**config.mk**
```make
export PLATFORM = asap7
export DESIGN_NAME = alu_issue_sched
export DESIGN_NICKNAME = d
export VERILOG_FILES = /design/src/rtl/alu_issue_sched_pkg.sv /design/src/rtl/alu_issue_sched_rr_find_first.sv /design/src/rtl/alu_issue_sched.sv
export SDC_FILE = /design/constraint.sdc
export NUM_CORES = 1
export LEC_CHECK = 0
export ABC_CLOCK_PERIOD_IN_PS = 1850
export BUFFER_PORTS_ARGS = -buffer_cell BUFx2_ASAP7_75t_R
export CAP_MARGIN = 10
export CORE_UTILIZATION = 29
export CORNER = WC
export CTS_CLUSTER_SIZE = 10
export DETAILED_ROUTE_END_ITERATION = 12
export HOLD_SLACK_MARGIN = 2.0
export PLACE_DENSITY_LB_ADDON = 0.08
export SYNTH_ARGS = -nofsm -noshare
export SYNTH_HDL_FRONTEND = slang
export SYNTH_HIERARCHICAL = 1
export SYNTH_MINIMUM_KEEP_SIZE = 0
export SYNTH_SLANG_ARGS = --single-unit
```
**constraint.sdc**
```tcl
# times in ps, capacitances in fF
create_clock -name clk -period 1850 [get_ports clk]
set_input_delay 462.5 -clock clk [delete_from_list [all_inputs] [get_ports clk]]
set_output_delay 462.5 -clock clk [all_outputs]
set_load 1 [all_outputs]
```
**src/rtl/alu_issue_sched_pkg.sv**
```systemverilog
// Shared types and constants for the ALU issue scheduler.
package alu_issue_sched_pkg;

    localparam int unsigned NUM_SHARED_ALU = 2;
    // Owner index is stored at a fixed maximum width so the record type is parameter-independent.
    localparam int unsigned MAX_IDX_W = 8;

    typedef struct packed {
        logic                 valid;
        logic [MAX_IDX_W-1:0] idx;
    } alu_owner_t;

endpackage

```
**src/rtl/alu_issue_sched_rr_find_first.sv**
```systemverilog
// Circular first-set finder: scans i_req & ~i_mask starting at i_start.
module rr_find_first #(
    parameter int unsigned N = 8,
    parameter int unsigned W = $clog2(N)
) (
    input  logic [N-1:0] i_req,
    input  logic [W-1:0] i_start,
    input  logic [N-1:0] i_mask,
    output logic         o_found,
    output logic [W-1:0] o_idx
);

    logic [N-1:0] w_cand;
    logic [W-1:0] w_pos;

    assign w_cand = i_req & ~i_mask;

    // Walk the scan backwards so the last hit written is the first in scan order.
    always_comb begin
        o_found = 1'b0;
        o_idx   = '0;
        w_pos   = '0;
        for (int i = N - 1; i >= 0; i--) begin
            w_pos = i_start + W'(i);
            if (w_cand[w_pos]) begin
                o_found = 1'b1;
                o_idx   = w_pos;
            end
        end
    end

endmodule

```
**src/rtl/alu_issue_sched.sv**
```systemverilog
// Round-robin issue of ready RS entries onto a shared pool of ALUs, with owner tracking.
// Optional feature: define ALU_ISSUE_BYPASS_EN to let a completing ALU accept a new op the same cycle.
module alu_issue_sched
    import alu_issue_sched_pkg::*;
#(
    parameter int unsigned NUM_REQ = 8,
    parameter int unsigned NUM_ALU = NUM_SHARED_ALU,
    parameter int unsigned IDX_W   = $clog2(NUM_REQ)
) (
    input  logic                     clk,
    input  logic                     rst,
    input  logic                     flush,
    input  logic [NUM_REQ-1:0]       req_i,
    input  logic [NUM_ALU-1:0]       alu_busy_i,
    input  logic [NUM_ALU-1:0]       alu_done_i,
    output logic [NUM_REQ-1:0]       gnt_o,
    output logic [NUM_ALU-1:0]       alu_start_o,
    output logic [NUM_ALU*IDX_W-1:0] alu_sel_o,
    output logic [NUM_REQ-1:0]       inflight_o,
    output logic [NUM_REQ-1:0]       done_o
);

    localparam int unsigned SLOT_W = (NUM_ALU > 1) ? $clog2(NUM_ALU) : 1;

    alu_owner_t                        r_owner [NUM_ALU];
    logic [IDX_W-1:0]                  r_rr_ptr;
    logic [NUM_REQ-1:0]                r_done;

    logic                              w_active;
    logic [NUM_REQ-1:0]                w_inflight;
    logic [NUM_REQ-1:0]                w_elig;
    logic [NUM_ALU-1:0]                w_free;
    logic [NUM_ALU:0][NUM_REQ-1:0]     w_mask;
    logic [NUM_ALU-1:0]                w_found;
    logic [NUM_ALU-1:0][IDX_W-1:0]     w_idx;
    logic [NUM_REQ-1:0]                w_gnt;
    logic [NUM_ALU-1:0]                w_start;
    logic [NUM_ALU*IDX_W-1:0]          w_sel;
    logic [IDX_W-1:0]                  w_last;
    logic                              w_any;
    logic [NUM_REQ-1:0]                w_done_next;

    // Reset is asynchronous, so the combinational issue path is gated by it too.
    assign w_active = rst & ~flush;

    always_comb begin
        w_inflight = '0;
        for (int k = 0; k < NUM_ALU; k++) begin
            for (int r = 0; r < NUM_REQ; r++) begin
                if (r_owner[k].valid && (r_owner[k].idx == MAX_IDX_W'(r)))
                    w_inflight[r] = 1'b1;
            end
        end
    end

    assign w_elig   = req_i & ~w_inflight;
    assign w_mask[0] = '0;

    generate
        for (genvar gi = 0; gi < NUM_ALU; gi++) begin : g_alu
            // Stage gi finds the gi-th eligible entry in scan order.
            rr_find_first #(
                .N (NUM_REQ),
                .W (IDX_W)
            ) u_find (
                .i_req   (w_elig),
                .i_start (r_rr_ptr),
                .i_mask  (w_mask[gi]),
                .o_found (w_found[gi]),
                .o_idx   (w_idx[gi])
            );

            assign w_mask[gi+1] = w_mask[gi] |
                (w_found[gi] ? (NUM_REQ'(1) << w_idx[gi]) : '0);

`ifdef ALU_ISSUE_BYPASS_EN
            assign w_free[gi] = (!r_owner[gi].valid || alu_done_i[gi]) && !alu_busy_i[gi];
`else
            assign w_free[gi] = !r_owner[gi].valid && !alu_busy_i[gi];
`endif
        end
    endgenerate

    // The j-th free ALU (lowest index first) takes the j-th finder result.
    always_comb begin
        logic [SLOT_W-1:0] v_slot;
        w_gnt   = '0;
        w_start = '0;
        w_sel   = '0;
        w_last  = r_rr_ptr;
        w_any   = 1'b0;
        v_slot  = '0;
        for (int k = 0; k < NUM_ALU; k++) begin
            if (w_active && w_free[k] && w_found[v_slot]) begin
                w_gnt[w_idx[v_slot]]        = 1'b1;
                w_start[k]                  = 1'b1;
                w_sel[k*IDX_W +: IDX_W]     = w_idx[v_slot];
                w_last                      = w_idx[v_slot];
                w_any                       = 1'b1;
                v_slot                      = v_slot + SLOT_W'(1);
            end
        end
    end

    always_comb begin
        w_done_next = '0;
        for (int k = 0; k < NUM_ALU; k++) begin
            for (int r = 0; r < NUM_REQ; r++) begin
                if (!flush && alu_done_i[k] && r_owner[k].valid &&
                    (r_owner[k].idx == MAX_IDX_W'(r)))
                    w_done_next[r] = 1'b1;
            end
        end
    end

    always_ff @(posedge clk or negedge rst) begin
        if (!rst) begin
            for (int k = 0; k < NUM_ALU; k++)
                r_owner[k] <= '0;
            r_rr_ptr <= '0;
            r_done   <= '0;
        end else begin
            r_done <= w_done_next;
            if (flush) begin
                for (int k = 0; k < NUM_ALU; k++)
                    r_owner[k].valid <= 1'b0;
                r_rr_ptr <= '0;
            end else begin
                for (int k = 0; k < NUM_ALU; k++) begin
                    if (w_start[k]) begin
                        r_owner[k].valid <= 1'b1;
                        r_owner[k].idx   <= MAX_IDX_W'(w_sel[k*IDX_W +: IDX_W]);
                    end else if (alu_done_i[k]) begin
                        r_owner[k].valid <= 1'b0;
                    end
                end
                if (w_any)
                    r_rr_ptr <= w_last + IDX_W'(1);
            end
        end
    end

    assign gnt_o       = w_gnt;
    assign alu_start_o = w_start;
    assign alu_sel_o   = w_sel;
    assign inflight_o  = w_inflight;
    assign done_o      = r_done;

endmodule

```
==> results.md, run 1 <==
- Largest cells by area after synthesis: DFFASRHQNx1, AND3x1, AND2x2
- Minimum clock period: 1931 ps
- Yosys reg bits: 19
- Grt ovf: 0
- Largest fanout on the critical path: 8
- Final ANT Viol Nets: 0
- Type of the most critical hold path: flop to flop
- FF-to-FF End: r_rr_ptr[2]$_DFFE_PN0P_
- Iter 0 DRT Violations: 165
- Via density per instance: 7.07
- Synthesis-to-layout area growth: 28.6%
- Core box area: 185 um^2
- Critical path launch point type: primary input
- Clk Latency, worst-skew pair: 76 ps
- Switching Fraction: 47.7%
- Design Area, Final: 70.5 um^2
- CTS H-tree depth: 1
- Remaining DRCs: 0
- Share of total power in combinational logic: 92.1%
- FMAX: 518 MHz
- Share of synthesized flip-flops with an asynchronous set or reset: 100%
- Hold path start: r_rr_ptr[0]$_DFFE_PN0P_
- Final hold vios: 0
- Top FF cell, synth: DFFASRHQNx1
- M4 GRT Util: 1.05%
- Switching pwr: 123 uW
- Max Cap Viol: 0
- Power Total: 258 uW
- Syn Inst Count: 528
- Pwr/cell area: 3660 mW/mm^2
- Fin util: 38.1%
- GRT M2 Usage: 18.6%
- CTS max path bufs: 2
- Cell Area, Synth: 54.8 um^2
- Slew Limit Fails: 0
- Pleak: 0.870 uW
- R2R Setup Slk: 491 ps
- Hold EP: r_rr_ptr[0]$_DFFE_PN0P_
- Clock root cell: BUFx4
- Worst setup path category: primary input to output port
- M3 usage: 17.5%
- Worst EP arrival: 1469 ps
- Unrepaired setup endpoints after global routing: true
- Endpoints failing setup: 12
- Outcome: finished with violations
- Cell Rows: 50
- Slew @ Worst Pin: 188 ps
- Largest area contributor in the netlist: DFFASRHQNx1
- Final-stage net count: 691
- Area after DPL: 66.4 um^2
- Share of power burned in registers: 5.1%
- GR peak layer: M2
- Worst slack, placed: -95.0 ps
- Max Clock Skew: 4.53 ps
- Final Wtd Congestion: 0.595
- IO Port Bufs: 46
- Library cells used by synthesis: 45
- Hold path depth: 1
- Fill cells: 1007
- Via count: 5480
- CTS sink count: 19
- Top-count cell post-synth: AND3x1
- Setup TNS: -666 ps
- Die height: 15.7 um
- TritonCTS clock tree: built
- Leading cell types by count after synthesis: AND3x1, INVx1, AND2x2, OR3x1
- Final WL: 1.68 mm
- First-pass GRT wire length: 2.59 mm
- Drt pass-1 iters: 4
- Die Wd: 15.7 um
- I/O pin count: 47
- Final period utilization: 104%
- Int Power: 134 uW
- Warnings from Yosys: 34
- Hold buffer count at cts: 0
- Clock power share: 2.8%
- Avg Inst Size Synth: 0.104 um^2
- Final worst setup slack: -81.1 ps
- Storage element area: 7.20 um^2
- Die area: 248 um^2
- Post-synth top area share: 13.1%
- Worst setup EP type: output port
- WL/cell: 2.16 um
- Total track usage: 8.09%
- Number of global-route vias before repair: 5022
- Clock transition at path regs: 35 ps
- Dpl hpwl: 1.37 mm
- Worst IR drop on VDD: 835 uV
- Share of cells above drive strength 1: 47.4%
- Register area share after synthesis: 13.1%
- Failing checks: setup timing
- Largest net degree at the start of global routing: 27
- Starting Density: 29.6%
- Max-slew headroom: 41.2%
- CP required: 1388 ps
- Reg2reg path depth: 30
- Area of the multi-input gates: 41.6 um^2
- Total CTS buffers: 3
- ANT cells: 0
- RR Startpoint: r_owner[10]$_DFFE_PN0P_
==> worst max-delay path, stage by stage <==
cell	delay, ps
BUFx3	23
INVx2	9
OR2x2	26
INVx2	16
AND3x1	28
OR4x1	71
AND2x2	40
OA21x2	36
OA211x2	50
OA31x2	38
OR3x1	48
BUFx6f	36
AND2x4	33
AND3x4	42
OR3x1	52
AND3x1	33
OR3x1	66
AND5x1	43
OR4x1	59
AND5x1	38
OR3x1	56
AO21x1	43
AND2x2	37
AO32x1	47
BUFx3	31
==> cell type report <==
type | count | area share (%)
Multi-Input combinational cell | 390 | 59.0
Timing Repair Buffer | 156 | 18.1
Sequential cell | 19 | 10.2
Inverter | 73 | 5.79
Tap cell | 100 | 4.14
Tie cell | 33 | 2.05
Clock buffer | 4 | 0.724
==> how the worst max path moves through the flow <==
stage	from	endpoint
after floorplan	req_i[6]	gnt_o[2]
after global placement	req_i[6]	gnt_o[3]
after detailed placement	req_i[6]	gnt_o[3]
after CTS	req_i[5]	gnt_o[3]
after global routing	req_i[5]	gnt_o[3]
final	req_i[3]	gnt_o[3]
==> logic make-up (layout without fill, tap and decap cells) <==
logic type,after synthesis,after routing,synth area share (%)
simple gates,263,263,43.8
compound gates,118,118,27.3
buf+inv,117,233,13.0
flops,19,19,13.1
xor+xnor,9,9,2.63
other cells,2,33,0.160
==> cell usage in the layout (no fill, tap or decap), drive strengths merged, types with 7 or more instances in the layout <==
| cell type | synthesis | layout |
|---|---|---|
| AND3 | 75 | 75 |
| TIEHI | 1 | 19 |
| OAI21 | 13 | 13 |
| AND2 | 41 | 41 |
| XNOR2 | 7 | 7 |
| AO21 | 18 | 18 |
| BUF | 44 | 160 |
| OR3 | 37 | 37 |
| INV | 73 | 72 |
| TIELO | 1 | 14 |
| NAND2 | 34 | 34 |
| AO32 | 23 | 23 |
| OR4 | 15 | 15 |
| AND4 | 17 | 17 |
| OR2 | 7 | 7 |
| NOR2 | 29 | 29 |
| OA21 | 21 | 21 |
| DFFASRHQN | 19 | 19 |
==> state kept, by name, summed over array words and instances (netlist names) <==
signal    cells
r_rr_ptr      3
done_o        8
r_owner       8
==> what timing repair did <==
action / 4_1_cts / 5_1_grt
endpoints found under the setup margin: 12 / 12
setup buffers: 18 / 8
pin swaps: 51 / 20
endpoints found under the hold margin: 0 / 0
resized for setup: 43 / 19
==> power by group through the flow <==
stage | clock (uW) | combinational, uW | sequential, uW
5_1_grt | 7.70 | 248 | 13.5
3_3_place_gp | 0 | 222 | 13.4
6_report | 7.23 | 237 | 13.3
4_1_cts | 7.31 | 230 | 13.2
2_1_floorplan | 0 | 173 | 12.9
3_5_place_dp | 0 | 221 | 13.4
==> per-layer routing <==
| metal | wire length (um) | up-vias |
|---|---|---|
| M2 | 655 | 2987 |
| M7 | 7 | - |
| M4 | 134 | 32 |
| M3 | 849 | 293 |
| M6 | 1 | 4 |
| M5 | 29 | 4 |
| M1 | - | 2160 |
==> per-stage QoR <==
| step | std cells | hold slack (ps) |
|---|---|---|
| 2_1_floorplan | 559 | 80.7 |
| 3_3_place_gp | 745 | 89.9 |
| 3_5_place_dp | 745 | 90.2 |
| 4_1_cts | 767 | 90.3 |
| 5_1_grt | 775 | 93.6 |
| 6_report | 775 | 89.3 |
No activity file was read; power rests on OpenSTA's default activity.
==> inputs of run 2 (changes only) <==
--- a/config.mk
+++ b/config.mk
@@ -8,6 +8,7 @@
 export ABC_CLOCK_PERIOD_IN_PS = 1850
 export BUFFER_PORTS_ARGS = -buffer_cell BUFx2_ASAP7_75t_R
 export CAP_MARGIN = 10
+export CORE_ASPECT_RATIO = 1.75
 export CORE_UTILIZATION = 29
 export CORNER = WC
 export CTS_CLUSTER_SIZE = 10
==> run 2 against run 1 <==
- the run still ends with setup timing unresolved
- combinational power grew 4%
- cell area increased by 2.2%
- die area up 0.86%
- via count is 0.97% lower
- sequential share of layout area decreased by 0.22 points
- hold slack got worse by 1.8 ps
- critical endpoint is now gnt_o[2]
- largest power group unchanged
==> results.md, run 2 (same netlist as run 1, synthesis figures left out) <==
- Critical path's largest stage delay: 73 ps
- Final-stage net count: 686
- Worst setup endpoint: gnt_o[2]
- Max Cap Viol: 0
- Core box area: 187 um^2
- GR peak layer: M3
- Final WL: 1.82 mm
- Final Wtd Congestion: 0.587
- Remaining DRCs: 0
- Reg2reg path depth: 28
- Final period utilization: 105%
- Final worst setup slack: -87.6 ps
- Clock power share: 2.3%
- Clk Latency, worst-skew pair: 78 ps
- Most frequent cells in the layout: BUFx2, AND3x1, INVx1, AND2x2, OR3x1
- Worst Setup SP: req_i[6]
- Switching pwr: 127 uW
- Switching Fraction: 47.7%
- Synthesis-to-layout area growth: 31.4%
- CTS H-tree depth: 1
- Share of total power in combinational logic: 92.8%
- Final hold vios: 0
- Via density per instance: 6.75
- Crit path buf inv count: 6
- CTS max path bufs: 2
- Iter 0 DRT Violations: 154
- FMAX: 516 MHz
- Share of power burned in registers: 4.9%
- CTS sink count: 19
- Failing checks: setup timing
- Grt ovf: 0
- R2R Setup Slk: 471 ps
- Unrepaired setup endpoints after global routing: true
- Die Wd: 12.4 um
- Final ANT Viol Nets: 0
- Total track usage: 8.77%
- Via count: 5427
- Setup TNS: -779 ps
- RR Startpoint: r_owner[9]$_DFFE_PN0P_
- Total CTS buffers: 3
- Delay-heaviest family, CP: simple AND/OR/NAND/NOR gates
- Cell Rows: 67
- Largest fanout on the critical path: 7
- Critical path launch point type: primary input
- Drt pass-1 iters: 4
- Area after DPL: 68.0 um^2
- M4 GRT Util: 0.729%
- Number of global-route vias before repair: 5064
- FF-to-FF End: r_rr_ptr[2]$_DFFE_PN0P_
- Hold path depth: 1
- M3 usage: 22.7%
- Worst EP arrival: 1475 ps
- I/O pin count: 47
- Final instance count without filler cells: 804
- Dpl hpwl: 1.54 mm
- Worst setup path category: primary input to output port
- Starting Density: 29.4%
- Largest net degree at the start of global routing: 26
- Slew @ Worst Pin: 158 ps
- GRT M2 Usage: 14.9%
- Slew Limit Fails: 0
- Share of cells above drive strength 1: 47.6%
- Die height: 20.2 um
- Dpl cells: 783
- Worst path slowest cell: OR4x1
- Die area: 250 um^2
- Int Power: 139 uW
- Pwr/cell area: 3700 mW/mm^2
- Worst IR drop on VDD: 1020 uV
- CP required: 1388 ps
- Worst setup EP type: output port
- WL/cell: 2.27 um
- Crit path depth: 26
- Clock root cell: BUFx4
- Design Area, Final: 72.0 um^2
- Clock transition at path regs: 39 ps
- Type of the most critical hold path: flop to flop
- Max-slew headroom: 50.8%
- Most common cell after layout, fill and taps aside: BUFx2
- TritonCTS clock tree: built
- Outcome: finished with violations
- Endpoints failing setup: 12
- Max Clock Skew: 5.51 ps
- Minimum clock period: 1938 ps
- Pleak: 0.898 uW
- IO Port Bufs: 46
- ANT cells: 0
- First-pass GRT wire length: 2.72 mm
[run 2: changes by cell type in the layout (fill, tap and decap cells not counted), moves of 2 or more]
cell / previous run / this run
AND3x2: 14 / 12
NAND2x2: 2 / 0
AND3x1: 60 / 58
BUFx12f: 2 / 4
NOR2x1: 18 / 16
BUFx2: 121 / 109
BUFx6f: 8 / 13
INVx4: 1 / 3
NAND2x1: 32 / 34
NOR2x2: 11 / 13
AND3x4: 1 / 5
[run 2: through the flow]
stage	power, uW	setup WS (ps)	util [%]	hold slack [ps]
4_1_cts	258	-83.0	37.6	88.7
6_report	266	-87.6	38.6	87.5
2_1_floorplan	186	-18.3	-	80.7
3_3_place_gp	243	-116	36.4	89.3
5_1_grt	278	-110	38.6	91.7
3_5_place_dp	242	-116	36.4	89.0
[run 2: layer usage]
metal,routed length (um),up-vias
M4,96,41
M1,-,2150
M7,0,-
M6,0,0
M3,1120,251
M5,76,0
M2,534,2985
[run 2: layout make-up]
| cell class | count | area, um^2 |
|---|---|---|
| tie cells | 33 | 1.44 |
| repair buffers | 151 | 13.1 |
| fillers | 1073 | 115 |
| multi-input cells | 390 | 42.0 |
| flip-flops and latches | 19 | 7.20 |
| inverters | 73 | 3.92 |
| clock inverters | 1 | 0.0875 |
| well taps | 134 | 3.91 |
| clock buffers | 3 | 0.306 |
[run 2: worst min-delay path by stage]
stage	start	endpoint	slack [ps]
final	r_rr_ptr[0]$_DFFE_PN0P_	r_rr_ptr[0]$_DFFE_PN0P_	87
after global routing	r_rr_ptr[0]$_DFFE_PN0P_	r_rr_ptr[0]$_DFFE_PN0P_	92
after CTS	r_rr_ptr[0]$_DFFE_PN0P_	r_rr_ptr[0]$_DFFE_PN0P_	89
after detailed placement	r_rr_ptr[0]$_DFFE_PN0P_	r_rr_ptr[0]$_DFFE_PN0P_	89
after global placement	r_rr_ptr[0]$_DFFE_PN0P_	r_rr_ptr[0]$_DFFE_PN0P_	89
after floorplan	r_rr_ptr[0]$_DFFE_PN0P_	r_rr_ptr[0]$_DFFE_PN0P_	81
[run 2: what timing repair did]
action                                  in CTS  in global routing
resized for setup                           52                 27
hold buffers                                 0                  0
endpoints found under the setup margin      12                 12
cloned                                       0                  0
setup buffers                                6                 11
pin swaps                                   44                 28
[run 2: power groups by stage]
stage               clock, uW  combinational, uW  sequential, uW
floorplan                   0                173            12.9
global placement            0                229            13.2
detailed placement          0                229            13.2
CTS                      6.27                239            13.0
global route             6.54                258            13.2
finish                   6.07                247            13.0
==> inputs of run 3 (changes only) <==
--- a/config.mk
+++ b/config.mk
@@ -13,10 +13,7 @@
 export CORNER = WC
 export CTS_CLUSTER_SIZE = 10
 export DETAILED_ROUTE_END_ITERATION = 12
-export HOLD_SLACK_MARGIN = 2.0
 export PLACE_DENSITY_LB_ADDON = 0.08
 export SYNTH_ARGS = -nofsm -noshare
 export SYNTH_HDL_FRONTEND = slang
-export SYNTH_HIERARCHICAL = 1
-export SYNTH_MINIMUM_KEEP_SIZE = 0
 export SYNTH_SLANG_ARGS = --single-unit
==> run 3 against run 2 <==
- the run now ends clean
- sequential power about the same
- maximum frequency increased by 5.4%
- clock skew decreased by 0.51 ps
- via count decreased by 12%
- area after synthesis decreased by 8.3%
- synthesized cell count decreased by 17%
- cell area decreased by 18%
- critical path type unchanged
- largest cell class unchanged
==> results.md, run 3 <==
- Final hold vios: 0
- Wire length on M4: 63 um
- Dpl cells: 628
- Final-stage net count: 530
- Post-synth top area share: 14.3%
- Final Wtd Congestion: 0.590
- Warnings from Yosys: 1
- Avg Inst Size Synth: 0.115 um^2
- Die area: 232 um^2
- WL M3: 1.04 mm
- Syn Inst Count: 436
- Worst setup EP type: output port
- IO Port Bufs: 46
- Synthesis-to-layout area growth: 18.2%
- Slew Limit Fails: 0
- Worst IR drop on VDD: 530 uV
- Remaining DRCs: 0
- Starting Density: 29.4%
- Leading cell types by count after synthesis: AND2x2, NAND2x1, INVx1, BUFx2
- RR Startpoint: r_owner[2]$_DFFE_PN0P_
- Slew @ Worst Pin: 194 ps
- Reg2reg path depth: 21
- Max Cap Viol: 0
- TritonCTS clock tree: built
- Worst EP arrival: 1375 ps
- First-pass GRT wire length: 2.47 mm
- Max Clock Skew: 5.00 ps
- Clock transition at path regs: 32 ps
- Critical path launch point type: primary input
- CTS H-tree depth: 1
- ANT cells: 0
- Largest fanout on the critical path: 7
- Final ANT Viol Nets: 0
- Largest cells by area after synthesis: DFFASRHQNx1, AND2x2, NAND2x1
- Library cells used by synthesis: 43
- Die height: 19.4 um
- Type of the most critical hold path: flop to flop
- Top FF cell, synth: DFFASRHQNx1
- Final worst setup slack: 12.5 ps
- Pwr/cell area: 1660 mW/mm^2
- Core box area: 171 um^2
- Top-count cell post-synth: AND2x2
- Area after DPL: 58.0 um^2
- Final WL: 1.70 mm
- Largest net degree at the start of global routing: 37
- Endpoints failing setup: 0
- Design Area, Final: 59.4 um^2
- Power Total: 98.7 uW
- Total CTS buffers: 3
- Largest area contributor in the netlist: DFFASRHQNx1
- Dpl hpwl: 1.43 mm
- Yosys reg bits: 19
- Final period utilization: 99.3%
- Total track usage: 8.71%
- Cell Area, Synth: 50.3 um^2
- Pleak: 0.652 uW
- Register area share after synthesis: 14.3%
- Outcome: completed
- Clock root cell: BUFx4
- Max-slew headroom: 39.3%
- WL/cell: 2.65 um
- R2R Setup Slk: 592 ps
- Share of cells above drive strength 1: 43.4%
- Share of synthesized flip-flops with an asynchronous set or reset: 100%
- Worst slack, placed: 9.32 ps
- Highest Signal Layer: M5
- Worst setup path category: primary input to output port
- Clk Latency, worst-skew pair: 76 ps
- Grt ovf: 0
- FMAX: 544 MHz
- Die Wd: 12.0 um
- Drt pass-1 iters: 4
- WL M2: 516 um
- Iter 0 DRT Violations: 108
- Most common cell after layout, fill and taps aside: BUFx2
- CP required: 1388 ps
- Number of global-route vias before repair: 4379
- CTS sink count: 19
- Cell Rows: 64
- Worst setup endpoint: gnt_o[0]
- Final instance count without filler cells: 642
- Via count: 4788
- FF-to-FF End: r_rr_ptr[2]$_DFFE_PN0P_
- Via density per instance: 7.46
- Worst Setup SP: req_i[1]
- Minimum clock period: 1837 ps
- Most frequent cells in the layout: BUFx2, AND2x2, NAND2x1, INVx1
- CTS max path bufs: 2
- I/O pin count: 47
[run 3: stage by stage]
| step | hold slack (ps) | utilization, % | setup TNS [ps] |
|---|---|---|---|
| CTS | 131 | 34.3 | 0 |
| floorplan | 101 | - | 0 |
| global route | 134 | 34.8 | -0.744 |
| detailed placement | 130 | 34.0 | 0 |
| global placement | 128 | 34.0 | 0 |
| finish | 130 | 34.8 | 0 |
[run 3: where the power goes]
part / internal [uW] / leakage [uW] / switching (uW)
Sequential: 8.91 / 0.0387 / 4.08
Clock: 4.06 / 0.00919 / 3.09
Combinational: 35.6 / 0.604 / 42.4
Total: 48.6 / 0.652 / 49.5
[run 3: routing by layer]
layer  GRT usage [%]  vias to the layer above
M6                 0                        0
M5              3.07                        0
M1                 -                     1784
M7                 0                        -
M3              22.4                      233
M4             0.550                       66
M2              14.8                     2705
[run 3: logic make-up (layout without fill, tap and decap cells)]
family,Yosys count,count (layout),share of synthesized area [%]
AO/OA/AOI/OAI,167,167,43.0
AND/OR/NAND/NOR,166,166,30.7
buffers and inverters,76,136,9.63
flip-flops,19,19,14.3
XOR/XNOR,7,7,2.23
other,1,19,0.0870
[run 3: worst max-delay path, cell delays in order]
cell	delay, ps
BUFx2	26
OA221x2	52
AO22x2	56
OA33x2	71
AND3x1	35
OR3x1	45
AO221x1	46
OA211x2	56
AO21x2	54
BUFx3	44
OA211x2	56
AOI221x1	30
OA211x2	55
BUFx2	32
AND4x1	49
AO31x2	43
AOI21x1	21
AND2x2	46
AND3x1	29
AO21x1	32
BUFx2	30
[run 3: final cells by class]
type	instances	area [um^2]
inverters	36	1.57
flip-flops and latches	19	7.20
tie cells	19	0.831
multi-input cells	340	38.2
well taps	128	3.73
clock buffers	4	0.510
repair buffers	96	7.35
fillers	919	111
[run 3: what timing repair did]
action                     in CTS  in global routing
gates resized for setup         0                  4
setup endpoints to repair       0                  2
hold buffers                    0                  0
setup buffers                   0                 10
[run 3: worst min path at each step]
stage	startpoint	to	slack [ps]	cells after the start
floorplan	r_owner[0]$_DFFE_PN0P_	r_owner[0]$_DFFE_PN0P_	101	1
global placement	r_owner[0]$_DFFE_PN0P_	r_owner[0]$_DFFE_PN0P_	128	1
detailed placement	r_owner[0]$_DFFE_PN0P_	r_owner[0]$_DFFE_PN0P_	130	1
CTS	r_owner[0]$_DFFE_PN0P_	r_owner[0]$_DFFE_PN0P_	131	1
global route	r_owner[0]$_DFFE_PN0P_	r_owner[0]$_DFFE_PN0P_	134	1
finish	r_owner[0]$_DFFE_PN0P_	r_owner[0]$_DFFE_PN0P_	130	1
